$ cat config.mk
export PLATFORM = asap7
export DESIGN_NAME = sram_burst_ctrl
export DESIGN_NICKNAME = d
export VERILOG_FILES = /design/src/rtl/sram_pkg.sv /design/src/rtl/sram_shift_in.sv /design/src/rtl/sram_burst_ctrl.sv
export SDC_FILE = /design/constraint.sdc
export NUM_CORES = 1
export LEC_CHECK = 0
export ABC_AREA = 1
export BUFFER_PORTS_ARGS = -buffer_cell BUFx2_ASAP7_75t_R
export CAP_MARGIN = 20
export CORE_UTILIZATION = 40
export CORNER = BC
export CTS_CLUSTER_SIZE = 14
export DETAILED_ROUTE_END_ITERATION = 8
export GPL_TIMING_DRIVEN = 0
export PLACE_DENSITY = 0.62
export SETUP_SLACK_MARGIN = 10.0
export SLEW_MARGIN = 40
export SYNTH_ARGS = -nofsm -noshare
export SYNTH_HDL_FRONTEND = slang
export SYNTH_SLANG_ARGS = --single-unit
$ cat constraint.sdc
# times in ps, capacitances in fF
create_clock -name clk -period 300 [get_ports clk]
set_clock_uncertainty 10 [all_clocks]
set_input_delay 45 -clock clk [delete_from_list [all_inputs] [get_ports clk]]
set_output_delay 45 -clock clk [all_outputs]
set_load 1 [all_outputs]
$ cat src/rtl/sram_pkg.sv
// Shared types, default widths and the parity helper for the burst SRAM controller.
// SRAM_PARITY_EN selects the parity-protected memory build.
package sram_pkg;

    localparam int DEFAULT_DATA_WIDTH = 8;
    localparam int DEFAULT_ADDR_WIDTH = 4;
    localparam int DEFAULT_BURST_W    = 3;
    localparam int PARITY_MAX_W       = 64;

    typedef enum logic [1:0] {
        IDLE  = 2'd0,
        WRITE = 2'd1,
        READ  = 2'd2
    } state_e;

    // Even parity; callers zero-extend, which leaves the XOR unchanged.
    function automatic logic parity_bit(input logic [PARITY_MAX_W-1:0] value);
        return ^value;
    endfunction

endpackage

$ cat src/rtl/sram_shift_in.sv
// Serial-to-parallel deserialiser, MSB first, with a one-cycle word_full pulse.
// clear_i restarts word alignment and suppresses a pending pulse.
module sram_shift_in #(
    parameter int DATA_WIDTH = 8
) (
    input  logic                  clk,
    input  logic                  arst_n,
    input  logic                  serial_in_i,
    input  logic                  shift_i,
    input  logic                  clear_i,
    output logic [DATA_WIDTH-1:0] sr_o,
    output logic                  word_full_o
);

    localparam int CNT_W = $clog2(DATA_WIDTH);
    localparam logic [CNT_W-1:0] LAST_BIT = CNT_W'(DATA_WIDTH - 1);

    logic [DATA_WIDTH-1:0] sr_q, sr_d;
    logic [CNT_W-1:0]      bit_cnt_q, bit_cnt_d;
    logic                  word_full_q, word_full_d;

    always_comb begin
        sr_d        = sr_q;
        bit_cnt_d   = bit_cnt_q;
        word_full_d = 1'b0;
        if (shift_i) begin
            sr_d = {sr_q[DATA_WIDTH-2:0], serial_in_i};
            if (bit_cnt_q == LAST_BIT) begin
                bit_cnt_d   = '0;
                word_full_d = 1'b1;
            end else begin
                bit_cnt_d = bit_cnt_q + CNT_W'(1);
            end
        end
        // Bits gathered before a command are never counted toward its words.
        if (clear_i) begin
            bit_cnt_d   = '0;
            word_full_d = 1'b0;
        end
    end

    always_ff @(posedge clk or negedge arst_n) begin
        if (!arst_n) begin
            sr_q        <= '0;
            bit_cnt_q   <= '0;
            word_full_q <= 1'b0;
        end else begin
            sr_q        <= sr_d;
            bit_cnt_q   <= bit_cnt_d;
            word_full_q <= word_full_d;
        end
    end

    assign sr_o        = sr_q;
    assign word_full_o = word_full_q;

endmodule

$ cat src/rtl/sram_burst_ctrl.sv
// Burst SRAM controller: serial word loading, register-file array, wrapping burst FSM.
// Define SRAM_PARITY_EN to store an even-parity bit per word and flag read mismatches.
module sram_burst_ctrl
    import sram_pkg::*;
#(
    parameter int DATA_WIDTH = DEFAULT_DATA_WIDTH,
    parameter int ADDR_WIDTH = DEFAULT_ADDR_WIDTH,
    parameter int BURST_W    = DEFAULT_BURST_W
) (
    input  logic                  clk,
    input  logic                  arst_n,
    input  logic                  serial_in,
    input  logic                  shift,
    input  logic                  w_en,
    input  logic                  r_en,
    input  logic [ADDR_WIDTH-1:0] addr,
    input  logic [BURST_W-1:0]    burst_len,
    output logic                  busy,
    output logic                  data_valid,
    output logic [DATA_WIDTH-1:0] data_out,
    output logic                  done,
    output logic                  parity_err
);

    localparam int DEPTH = 2 ** ADDR_WIDTH;
`ifdef SRAM_PARITY_EN
    localparam int MEM_W = DATA_WIDTH + 1;
`else
    localparam int MEM_W = DATA_WIDTH;
`endif

    state_e                state_q;
    logic [ADDR_WIDTH-1:0] ptr_q;
    logic [BURST_W-1:0]    remaining_q;
    logic                  busy_q, data_valid_q, done_q;
    logic [DATA_WIDTH-1:0] data_out_q;

    logic [MEM_W-1:0]      mem_q [DEPTH];
    logic [MEM_W-1:0]      wr_word, rd_word;
    logic [DATA_WIDTH-1:0] sr;
    logic                  word_full, accept, mem_we;

    assign accept = (state_q == IDLE) && (w_en || r_en);
    assign mem_we = (state_q == WRITE) && word_full;

    sram_shift_in #(
        .DATA_WIDTH (DATA_WIDTH)
    ) u_shift_in (
        .clk         (clk),
        .arst_n      (arst_n),
        .serial_in_i (serial_in),
        .shift_i     (shift),
        .clear_i     (accept),
        .sr_o        (sr),
        .word_full_o (word_full)
    );

`ifdef SRAM_PARITY_EN
    logic parity_err_q;
    assign wr_word    = {parity_bit(PARITY_MAX_W'(sr)), sr};
    assign parity_err = parity_err_q;
`else
    assign wr_word    = sr;
    assign parity_err = 1'b0;
`endif

    // Array deliberately has no reset so it maps onto plain memory.
    always_ff @(posedge clk) begin
        if (mem_we) begin
            mem_q[ptr_q] <= wr_word;
        end
    end

    assign rd_word = mem_q[ptr_q];

    always_ff @(posedge clk or negedge arst_n) begin
        if (!arst_n) begin
            state_q      <= IDLE;
            ptr_q        <= '0;
            remaining_q  <= '0;
            busy_q       <= 1'b0;
            data_valid_q <= 1'b0;
            done_q       <= 1'b0;
            data_out_q   <= '0;
`ifdef SRAM_PARITY_EN
            parity_err_q <= 1'b0;
`endif
        end else begin
            data_valid_q <= 1'b0;
            done_q       <= 1'b0;
            case (state_q)
                IDLE: begin
                    if (w_en || r_en) begin
                        state_q     <= w_en ? WRITE : READ;
                        busy_q      <= 1'b1;
                        ptr_q       <= addr;
                        remaining_q <= burst_len;
                    end
                end
                WRITE: begin
                    if (word_full) begin
                        ptr_q <= ptr_q + ADDR_WIDTH'(1);
                        if (remaining_q == '0) begin
                            done_q  <= 1'b1;
                            busy_q  <= 1'b0;
                            state_q <= IDLE;
                        end else begin
                            remaining_q <= remaining_q - BURST_W'(1);
                        end
                    end
                end
                READ: begin
                    data_out_q   <= rd_word[DATA_WIDTH-1:0];
                    data_valid_q <= 1'b1;
`ifdef SRAM_PARITY_EN
                    parity_err_q <= parity_bit(PARITY_MAX_W'(rd_word[DATA_WIDTH-1:0]))
                                    != rd_word[DATA_WIDTH];
`endif
                    ptr_q <= ptr_q + ADDR_WIDTH'(1);
                    if (remaining_q == '0) begin
                        done_q  <= 1'b1;
                        busy_q  <= 1'b0;
                        state_q <= IDLE;
                    end else begin
                        remaining_q <= remaining_q - BURST_W'(1);
                    end
                end
                default: begin
                    state_q <= IDLE;
                    busy_q  <= 1'b0;
                end
            endcase
        end
    end

    assign busy       = busy_q;
    assign data_valid = data_valid_q;
    assign data_out   = data_out_q;
    assign done       = done_q;

endmodule
==> results of run 1 <==
-- sequential cells by signal (all words and copies together), names as in the netlist --
| signal | cells |
|---|---|
| ptr_q | 4 |
| u_shift_in.bit_cnt_q | 3 |
| remaining_q | 3 |
| data_out | 8 |
| busy | 1 |
| done | 1 |
| u_shift_in.word_full_o | 1 |
| state_q | 2 |
| data_valid | 1 |
| mem_q | 128 |
| u_shift_in.sr_o | 8 |
-- logic make-up after synthesis --
group	after synthesis	share of synthesized area
buffers and inverters	136	0.0744
other	2	0.000746
DFF	160	0.422
xor gates and xnor gates	1	0.00137
AOI/OAI and AO/OA	266	0.245
and+or+nand+nor	319	0.257
-- timing repair --
action | in CTS | in global routing
hold buffers | 16 | 1
gates resized for setup | 0 | 0
hold endpoints to repair | 42 | 1
-- Yosys cell counts, drive strengths merged (2+ instances only) --
| cell type | number |
|---|---|
| DFFHQN | 128 |
| NOR3 | 8 |
| AO21 | 48 |
| DFFASRHQN | 32 |
| OAI21 | 56 |
| AOI22 | 17 |
| BUF | 58 |
| NAND2 | 138 |
| INV | 78 |
| OA21 | 101 |
| AOI21 | 42 |
| AND2 | 12 |
| AND3 | 9 |
| OAI22 | 2 |
| NOR2 | 150 |
-- area by class of cell --
type / count / area share
Inverter: 78 / 0.0279
Clock buffer: 23 / 0.0366
Buffer: 58 / 0.0389
Timing Repair Buffer: 39 / 0.0217
Clock inverter: 9 / 0.00635
Sequential cell: 160 / 0.378
Tie cell: 33 / 0.0110
Tap cell: 126 / 0.0281
Multi-Input combinational cell: 586 / 0.451
-- per-stage QoR --
step	utilization	std cells	setup slack [ps]	hold slack (ps)	power [µW]
floorplan	-	915	80.3	18.1	2270
global placement	0.427	1063	56.4	28.5	2480
detailed placement	0.427	1063	56.4	28.5	2490
CTS	0.450	1111	57.7	0.141	3280
global route	0.451	1112	49.4	1.88	3380
finish	0.451	1112	55.7	2.55	3270
-- worst min-delay path, stage by stage --
cell and delay, ps:
BUFx2 20, NOR2x1 9, AO21x1 14
-- metal layers --
metal,up-vias,global-route usage,routed length [µm]
M1,2974,-,-
M2,4178,0.198,1040
M3,242,0.159,1130
M4,23,0.0197,123
M5,0,0.0125,24
M6,0,0,0
M7,-,0,0
-- where the power goes --
group | switching, µW | leakage, µW | total (µW) | internal [µW]
Sequential | 55.2 | 0.0208 | 958 | 903
Combinational | 989 | 0.0562 | 1500 | 514
Clock | 345 | 0.00520 | 811 | 466
-- path summary, 6_finish.rpt --
kind	from	endpoint	slack [ps]	cells after the start
min in group asynchronous	arst_n	state_q[0]$_DFFE_PN0P_	5	3
min	shift	u_shift_in.sr_o[0]$_DFFE_PN0P_	3	3
max	ptr_q[3]$_DFFE_PN0P_	mem_q[8][7]$_DFFE_PP_	56	6
max reg2reg	ptr_q[3]$_DFFE_PN0P_	mem_q[8][7]$_DFFE_PP_	56	6
max in group asynchronous	arst_n	busy$_DFFE_PN0P_	221	4
min reg2reg	busy$_DFFE_PN0P_	busy$_DFFE_PN0P_	29	1
==> out/results.ini, run 1 <==
[status]
status = finished clean

[worst_setup_path]
worstSetupStartpointType = flop
crit_top_cell = NAND2x2
critPathRequiredTime_ps = 344
cp_slowest_cell = DFFASRHQNx1
crit_chain = INVx1, NAND2x2, INVx2, NAND2x2, BUFx2, OA21x2
slowest_delay_ps = 60
critPathArrivalTime_ps = 289
cp_max_fo = 10
crit_type = reg -> reg
critPathTopFamily = buffers and inverters
end_kind = flop
cp_num_buf_inv = 3

[cts]
h-tree-depth = 4
cts_tree = done
clkTransAtPathRegs_ps = 15
insertion_delay_ps = 65
postCtsSetupRepairBufs = 0
cts_root_buf = BUFx4
clock_sinks = 160
clk_path_buf_depth = 2
cts_inserted_buffers = 17

[synth]
yosysTopAreaCell = DFFHQNx1
synth_top_area_frac = 0.318
async_flop_share = 0.200
syn_area_um2 = 117
synth.area.top_cells = DFFHQNx1 32%, NOR2x1 11%, DFFASRHQNx1 10%
syn_inst = 884
yosys_most_used_dff = DFFHQNx1
seq_area_frac_synth = 0.422
ys.warnings.count = 1
ys_seq_elements = 160
yosysUniqueCellTypes = 36
avgSynthCellArea_um2 = 0.133

[sta]
hold_violations = 0
setup-tns-final_ps = 0
fmax_ghz = 4.09
min_period_ps = 244
setup_viol = 0
drv_slew = 0
tightestPinTransition_ps = 85.8
period_share = 0.814
slew_headroom = 0.732
rsz0062_at_grt = no

[min_path]
min_path_type = in -> reg

[route]
wire_per_inst_um = 2.09
drtPass1Iterations = 2
postRouteAntennaNets = 0
viasPerCell = 6.67
drc = 0
totalWireLength_mm = 2.32
drtIter0Drc = 85
vias = 7417

[layout]
nNetsFinal = 986
design_area_um2 = 131
ff_latch_area_um2 = 49.5
layout_commonest_cell = NOR2x1
multi_input_area_um2 = 59.0
area_delta_synth_final_pct = 11.5
drive_above_1_share = 0.280
nFillCells = 1483
mostFrequentLayoutCells = 148 x NOR2x1, 128 x DFFHQNx1, 118 x NAND2x1
n_antenna_cell = 0

[global_routing]
track_usage = 0.0801
grt_max_degree = 26
grt_pass1_wl_mm = 3.63
grt_remaining_overflow = 0
grt_pass1_vias = 6742

[floorplanning]
die-height_um = 19.1
io_pins = 25
die_area_um2 = 366
rows = 63
dieWidth_um = 19.1
start_util = 0.404
core_um2 = 290

[pwr]
powerDensity_nw_per_um2 = 25000
p_leak_uw = 0.0822
peakVddDrop_uv = 6630

[place]
io_buffers = 22
post_dp_cell_area_um2 = 124
hpwl_mm = 1.66
place_congestion = 0.567

[job]
cap_violations = 0

Note: power is estimated with default switching activity, not from simulation.
==> run 2: changes to the inputs <==
==> constraint.sdc (replaced) <==
# times in ps, capacitances in fF
create_clock -name clk -period 240 [get_ports clk]
set_clock_uncertainty 10 [all_clocks]
set_input_delay 36 -clock clk [delete_from_list [all_inputs] [get_ports clk]]
set_output_delay 36 -clock clk [all_outputs]
set_load 1 [all_outputs]
==> run 2 against run 1 <==
Global-route usage barely moved. Worst setup slack got worse by 43 ps. Clock power rose by 25%.
==> out/results.ini, run 2 (synthesized netlist as in run 1, its figures left out) <==
[sta]
hold_violations = 0
drv_slew = 0
setup_ws_ps = 12.7
slew_headroom = 0.663
fmax_ghz = 4.40
period_share = 0.947
tightestPinTransition_ps = 108
rsz0062_at_grt = yes
min_period_ps = 227
setup-tns-final_ps = 0
whs_ps = 3.41
setup_viol = 0

[worst_setup_path]
r2r_cells = 8
critPathRequiredTime_ps = 277
crit_type = reg -> reg
critPathArrivalTime_ps = 265
end_kind = flop
worstSetupStartpointType = flop
cp_max_fo = 10

[route]
vias = 7518
drtPass1Iterations = 3
totalWireLength_mm = 2.33
drc = 0
wire_per_inst_um = 2.07
drtIter0Drc = 78
postRouteAntennaNets = 0
viasPerCell = 6.67
drt-m2-wl_mm = 1.04
wl_m3_mm = 1.14
dr_wl_m4_um = 128

[layout]
nNetsFinal = 1001
area_delta_synth_final_pct = 12.8
largest_reg_flops = 128
n_antenna_cell = 0
drive_above_1_share = 0.294
layout_commonest_cell = NOR2x1
mostFrequentLayoutCells = 148 x NOR2x1, 128 x DFFHQNx1, 116 x NAND2x1
largest-register = mem_q

[global_routing]
grt_remaining_overflow = 0
grt_pass1_wl_mm = 3.63
grt_pass1_vias = 6805
grt_max_degree = 33
track_usage = 0.0799

[floorplanning]
rows = 63
die-height_um = 19.1
start_util = 0.404
dieWidth_um = 19.1
die_area_um2 = 366
io_pins = 25
core_um2 = 290

[pwr]
powerDensity_nw_per_um2 = 31300
peakVddDrop_uv = 8290
power_uw = 4140
p_leak_uw = 0.0834

[job]
cap_violations = 0

[cts]
h-tree-depth = 4
cts_tree = done
clkTransAtPathRegs_ps = 16
cts_inserted_buffers = 17
clk_path_buf_depth = 2
clock_sinks = 160
cts_root_buf = BUFx4
insertion_delay_ps = 65

[status]
status = finished clean

[place]
place_ws_ps = -3.58
place_congestion = 0.567
io_buffers = 22
hpwl_mm = 1.66

[min_path]
min_path_type = in -> reg
min_path_cells = 4

-- run 2: worst max-delay path, cell delays in order, from the launching register on --
cell	delay [ps]
DFFASRHQNx1	43
BUFx6f	19
BUFx2	31
BUFx3	31
NOR2x1	13
OAI21x1	10
AOI21x1	15
NOR3x1	17
AOI21x1	11
-- run 2: layer usage --
| metal | share of wire | global-route usage |
|---|---|---|
| M2 | 0.45 | 0.198 |
| M3 | 0.49 | 0.159 |
| M4 | 0.055 | 0.0198 |
| M5 | 0.0099 | 0.0123 |
| M6 | 0 | 0 |
| M7 | 0 | 0 |
-- run 2: layout make-up --
cell class / instances / area, µm²
buffer: 58 / 5.15
clock buffer: 23 / 4.78
clock inverter: 9 / 0.831
fill: 1483 / 158
inverter: 78 / 3.69
multi-input combinational: 586 / 59.3
sequential: 160 / 49.5
tap: 126 / 3.67
tie: 33 / 1.44
timing repair buffer: 54 / 4.02
-- run 2: through the flow --
stage	util	cell area, µm²	cells
after floorplan	-	119	915
after global placement	0.427	124	1063
after detailed placement	0.427	124	1063
after CTS	0.454	132	1123
after global routing	0.456	132	1127
final	0.456	132	1127
-- run 2: path summary, 6_finish.rpt --
path / start / endpoint / slack (ps)
worst min register to register: busy$_DFFE_PN0P_ / busy$_DFFE_PN0P_ / 29
worst max register to register: ptr_q[0]$_DFFE_PN0P_ / data_out[6]$_DFFE_PN0P_ / 13
worst max-delay path: ptr_q[0]$_DFFE_PN0P_ / data_out[6]$_DFFE_PN0P_ / 13
worst min-delay path: w_en / state_q[0]$_DFFE_PN0P_ / 3
max in group asynchronous: arst_n / u_shift_in.sr_o[5]$_DFFE_PN0P_ / 178
min in group asynchronous: arst_n / ptr_q[2]$_DFFE_PN0P_ / 10
-- run 2: repair_timing --
item	in CTS	in global routing
setup buffers	3	3
hold buffers	25	1
endpoints found under the hold margin	47	3
setup endpoints to repair	55	78
resized for setup	2	8
pin swaps	0	2
-- run 2: where the power goes --
part	internal, µW	leakage (µW)	switching (µW)
sequential	1130	0.0208	63.1
combinational	677	0.0574	1260
clock	582	0.00520	430
==> run 3: changes to the inputs <==
--- a/config.mk
+++ b/config.mk
@@ -8,6 +8,7 @@
 export ABC_AREA = 1
 export BUFFER_PORTS_ARGS = -buffer_cell BUFx2_ASAP7_75t_R
 export CAP_MARGIN = 20
+export CORE_MARGIN = 2
 export CORE_UTILIZATION = 40
 export CORNER = BC
 export CTS_CLUSTER_SIZE = 14
@@ -19,3 +20,4 @@
 export SYNTH_ARGS = -nofsm -noshare
 export SYNTH_HDL_FRONTEND = slang
 export SYNTH_SLANG_ARGS = --single-unit
+export TNS_END_PERCENT = 100
==> run 3 against run 2 <==
The run now ends with negative hold slack unresolved. Combinational power hardly changed. Die area increased by 22%. Cell count stayed put. Fmax up 2.2%. Sequential power about the same. Sequential share of layout area shrank 0.22 points. Clock power fell by 9%. Total power shrank 1.9%. Non-clock buffer count up 2. Register-to-register slack better by 5 ps. Routed wire length up 1.9%. Global-route usage is 1.5 points lower. Critical endpoint is now mem_q[4][6]$_DFFE_PP_.
==> out/results.ini, run 3 (synthesized netlist as in run 1, its figures left out) <==
[worst_setup_path]
end_kind = flop
worstSetupStartpointType = flop
cp_max_fo = 10
critPathRequiredTime_ps = 290
crit_type = reg -> reg
critPathArrivalTime_ps = 272

[sta]
setup_viol = 0
min_period_ps = 223
whs_ps = -0.816
rsz0062_at_grt = no
hold_violations = 6
slew_headroom = 0.653
drv_slew = 0
tightestPinTransition_ps = 111
period_share = 0.927
fmax_ghz = 4.49

[layout]
multi_input_area_um2 = 59.3
design_area_um2 = 133
largest-register = mem_q
drive_above_1_share = 0.295
nNetsFinal = 1003
nFillCells = 1493
ff_latch_area_um2 = 49.5
mostFrequentLayoutCells = 148 x NOR2x1, 128 x DFFHQNx1, 116 x NAND2x1
area_delta_synth_final_pct = 13.4
n_antenna_cell = 0
stdcell_count = 1127
largest_reg_flops = 128
layout_commonest_cell = NOR2x1

[floorplanning]
dieWidth_um = 21.1
core_um2 = 286
rows = 62
start_util = 0.411
io_pins = 25
die_area_um2 = 446
die-height_um = 21.1

[route]
postRouteAntennaNets = 0
vias = 7521
drc = 0
viasPerCell = 6.67
highest_layer = M5
drtIter0Drc = 138
wl_m3_mm = 1.15
dr_wl_m4_um = 142
drtPass1Iterations = 2
totalWireLength_mm = 2.37
drt-m2-wl_mm = 1.06
wire_per_inst_um = 2.11

[pwr]
powerDensity_nw_per_um2 = 30500
p_leak_uw = 0.0830
power_uw = 4060
peakVddDrop_uv = 8300

[job]
cap_violations = 0

[min_path]
min_path_type = in -> async

[cts]
clkTransAtPathRegs_ps = 14
cts_tree = done
clock_sinks = 160
clk_path_buf_depth = 2
cts_inserted_buffers = 17
cts_root_buf = BUFx4
insertion_delay_ps = 65
h-tree-depth = 4

[status]
status = finished, violations left
violations = negative hold slack

[place]
io_buffers = 22
post_dp_cell_area_um2 = 124
place_inst = 1061
hpwl_mm = 1.70
place_congestion = 0.554

[global_routing]
track_usage = 0.0651
grt_max_degree = 33
grt_remaining_overflow = 0
grt_pass1_vias = 6684
grt_pass1_wl_mm = 3.68

## run 3: path summary, 6_finish.rpt
path / from / slack [ps] / to / depth (start not counted)
worst min-delay path: arst_n / -0.8 / data_valid$_DFF_PN0_ / 3
worst max-delay path: ptr_q[1]$_DFFE_PN0P_ / 17 / mem_q[4][6]$_DFFE_PP_ / 9
worst min register to register: busy$_DFFE_PN0P_ / 29 / busy$_DFFE_PN0P_ / 1
max in group asynchronous: arst_n / 190 / u_shift_in.sr_o[5]$_DFFE_PN0P_ / 3
worst max register to register: ptr_q[1]$_DFFE_PN0P_ / 17 / mem_q[4][6]$_DFFE_PP_ / 9
min in group clk: r_en / 4 / busy$_DFFE_PN0P_ / 6
## run 3: layer usage
metal	vias up	track usage
M1	3008	-
M2	4234	0.161
M3	256	0.126
M4	23	0.0170
M5	0	0.0117
M6	0	0
M7	-	0
## run 3: final cells by class
cell class                      instances  share of cell area
Clock inverter                         14              0.0204
Tap cell                              124              0.0272
Timing Repair Buffer                   56              0.0316
Multi-Input combinational cell        586               0.445
Sequential cell                       160               0.372
Tie cell                               33              0.0108
Clock buffer                           18              0.0266
Buffer                                 58              0.0389
Inverter                               78              0.0277
## run 3: critical path, stage by stage, from the launching register on
cell	delay (ps)
DFFASRHQNx1	48
BUFx12f	20
AND2x4	16
BUFx6f	16
NAND2x2	13
INVx3	14
NAND2x2	23
BUFx3	26
NOR2x1	9
AO21x1	16
## run 3: metrics by stage
step / hold WS [ps] / TNS (ps) / worst slack [ps] / utilization
6_report: -0.816 / 0 / 17.5 / 0.466
5_1_grt: 0.0438 / 0 / 10.6 / 0.466
4_1_cts: 0.410 / 0 / 6.77 / 0.463
3_5_place_dp: 28.5 / -7.35 / -1.28 / 0.434
3_3_place_gp: 28.4 / -19.4 / -3.25 / 0.434
2_1_floorplan: 9.10 / 0 / 20.3 / -
## run 3: timing repair
item | CTS | global route
pin swaps | 1 | 0
setup endpoints to repair | 48 | 87
endpoints found under the hold margin | 47 | 1
resized for setup | 2 | 10
setup buffers | 3 | 5
hold buffers | 25 | 1
## run 3: power breakdown
group | internal [µW] | switching (µW) | total, µW | leakage (µW)
logic | 686 | 1260 | 1950 | 0.0576
clock network | 459 | 464 | 923 | 0.00453
registers | 1130 | 62.8 | 1190 | 0.0208
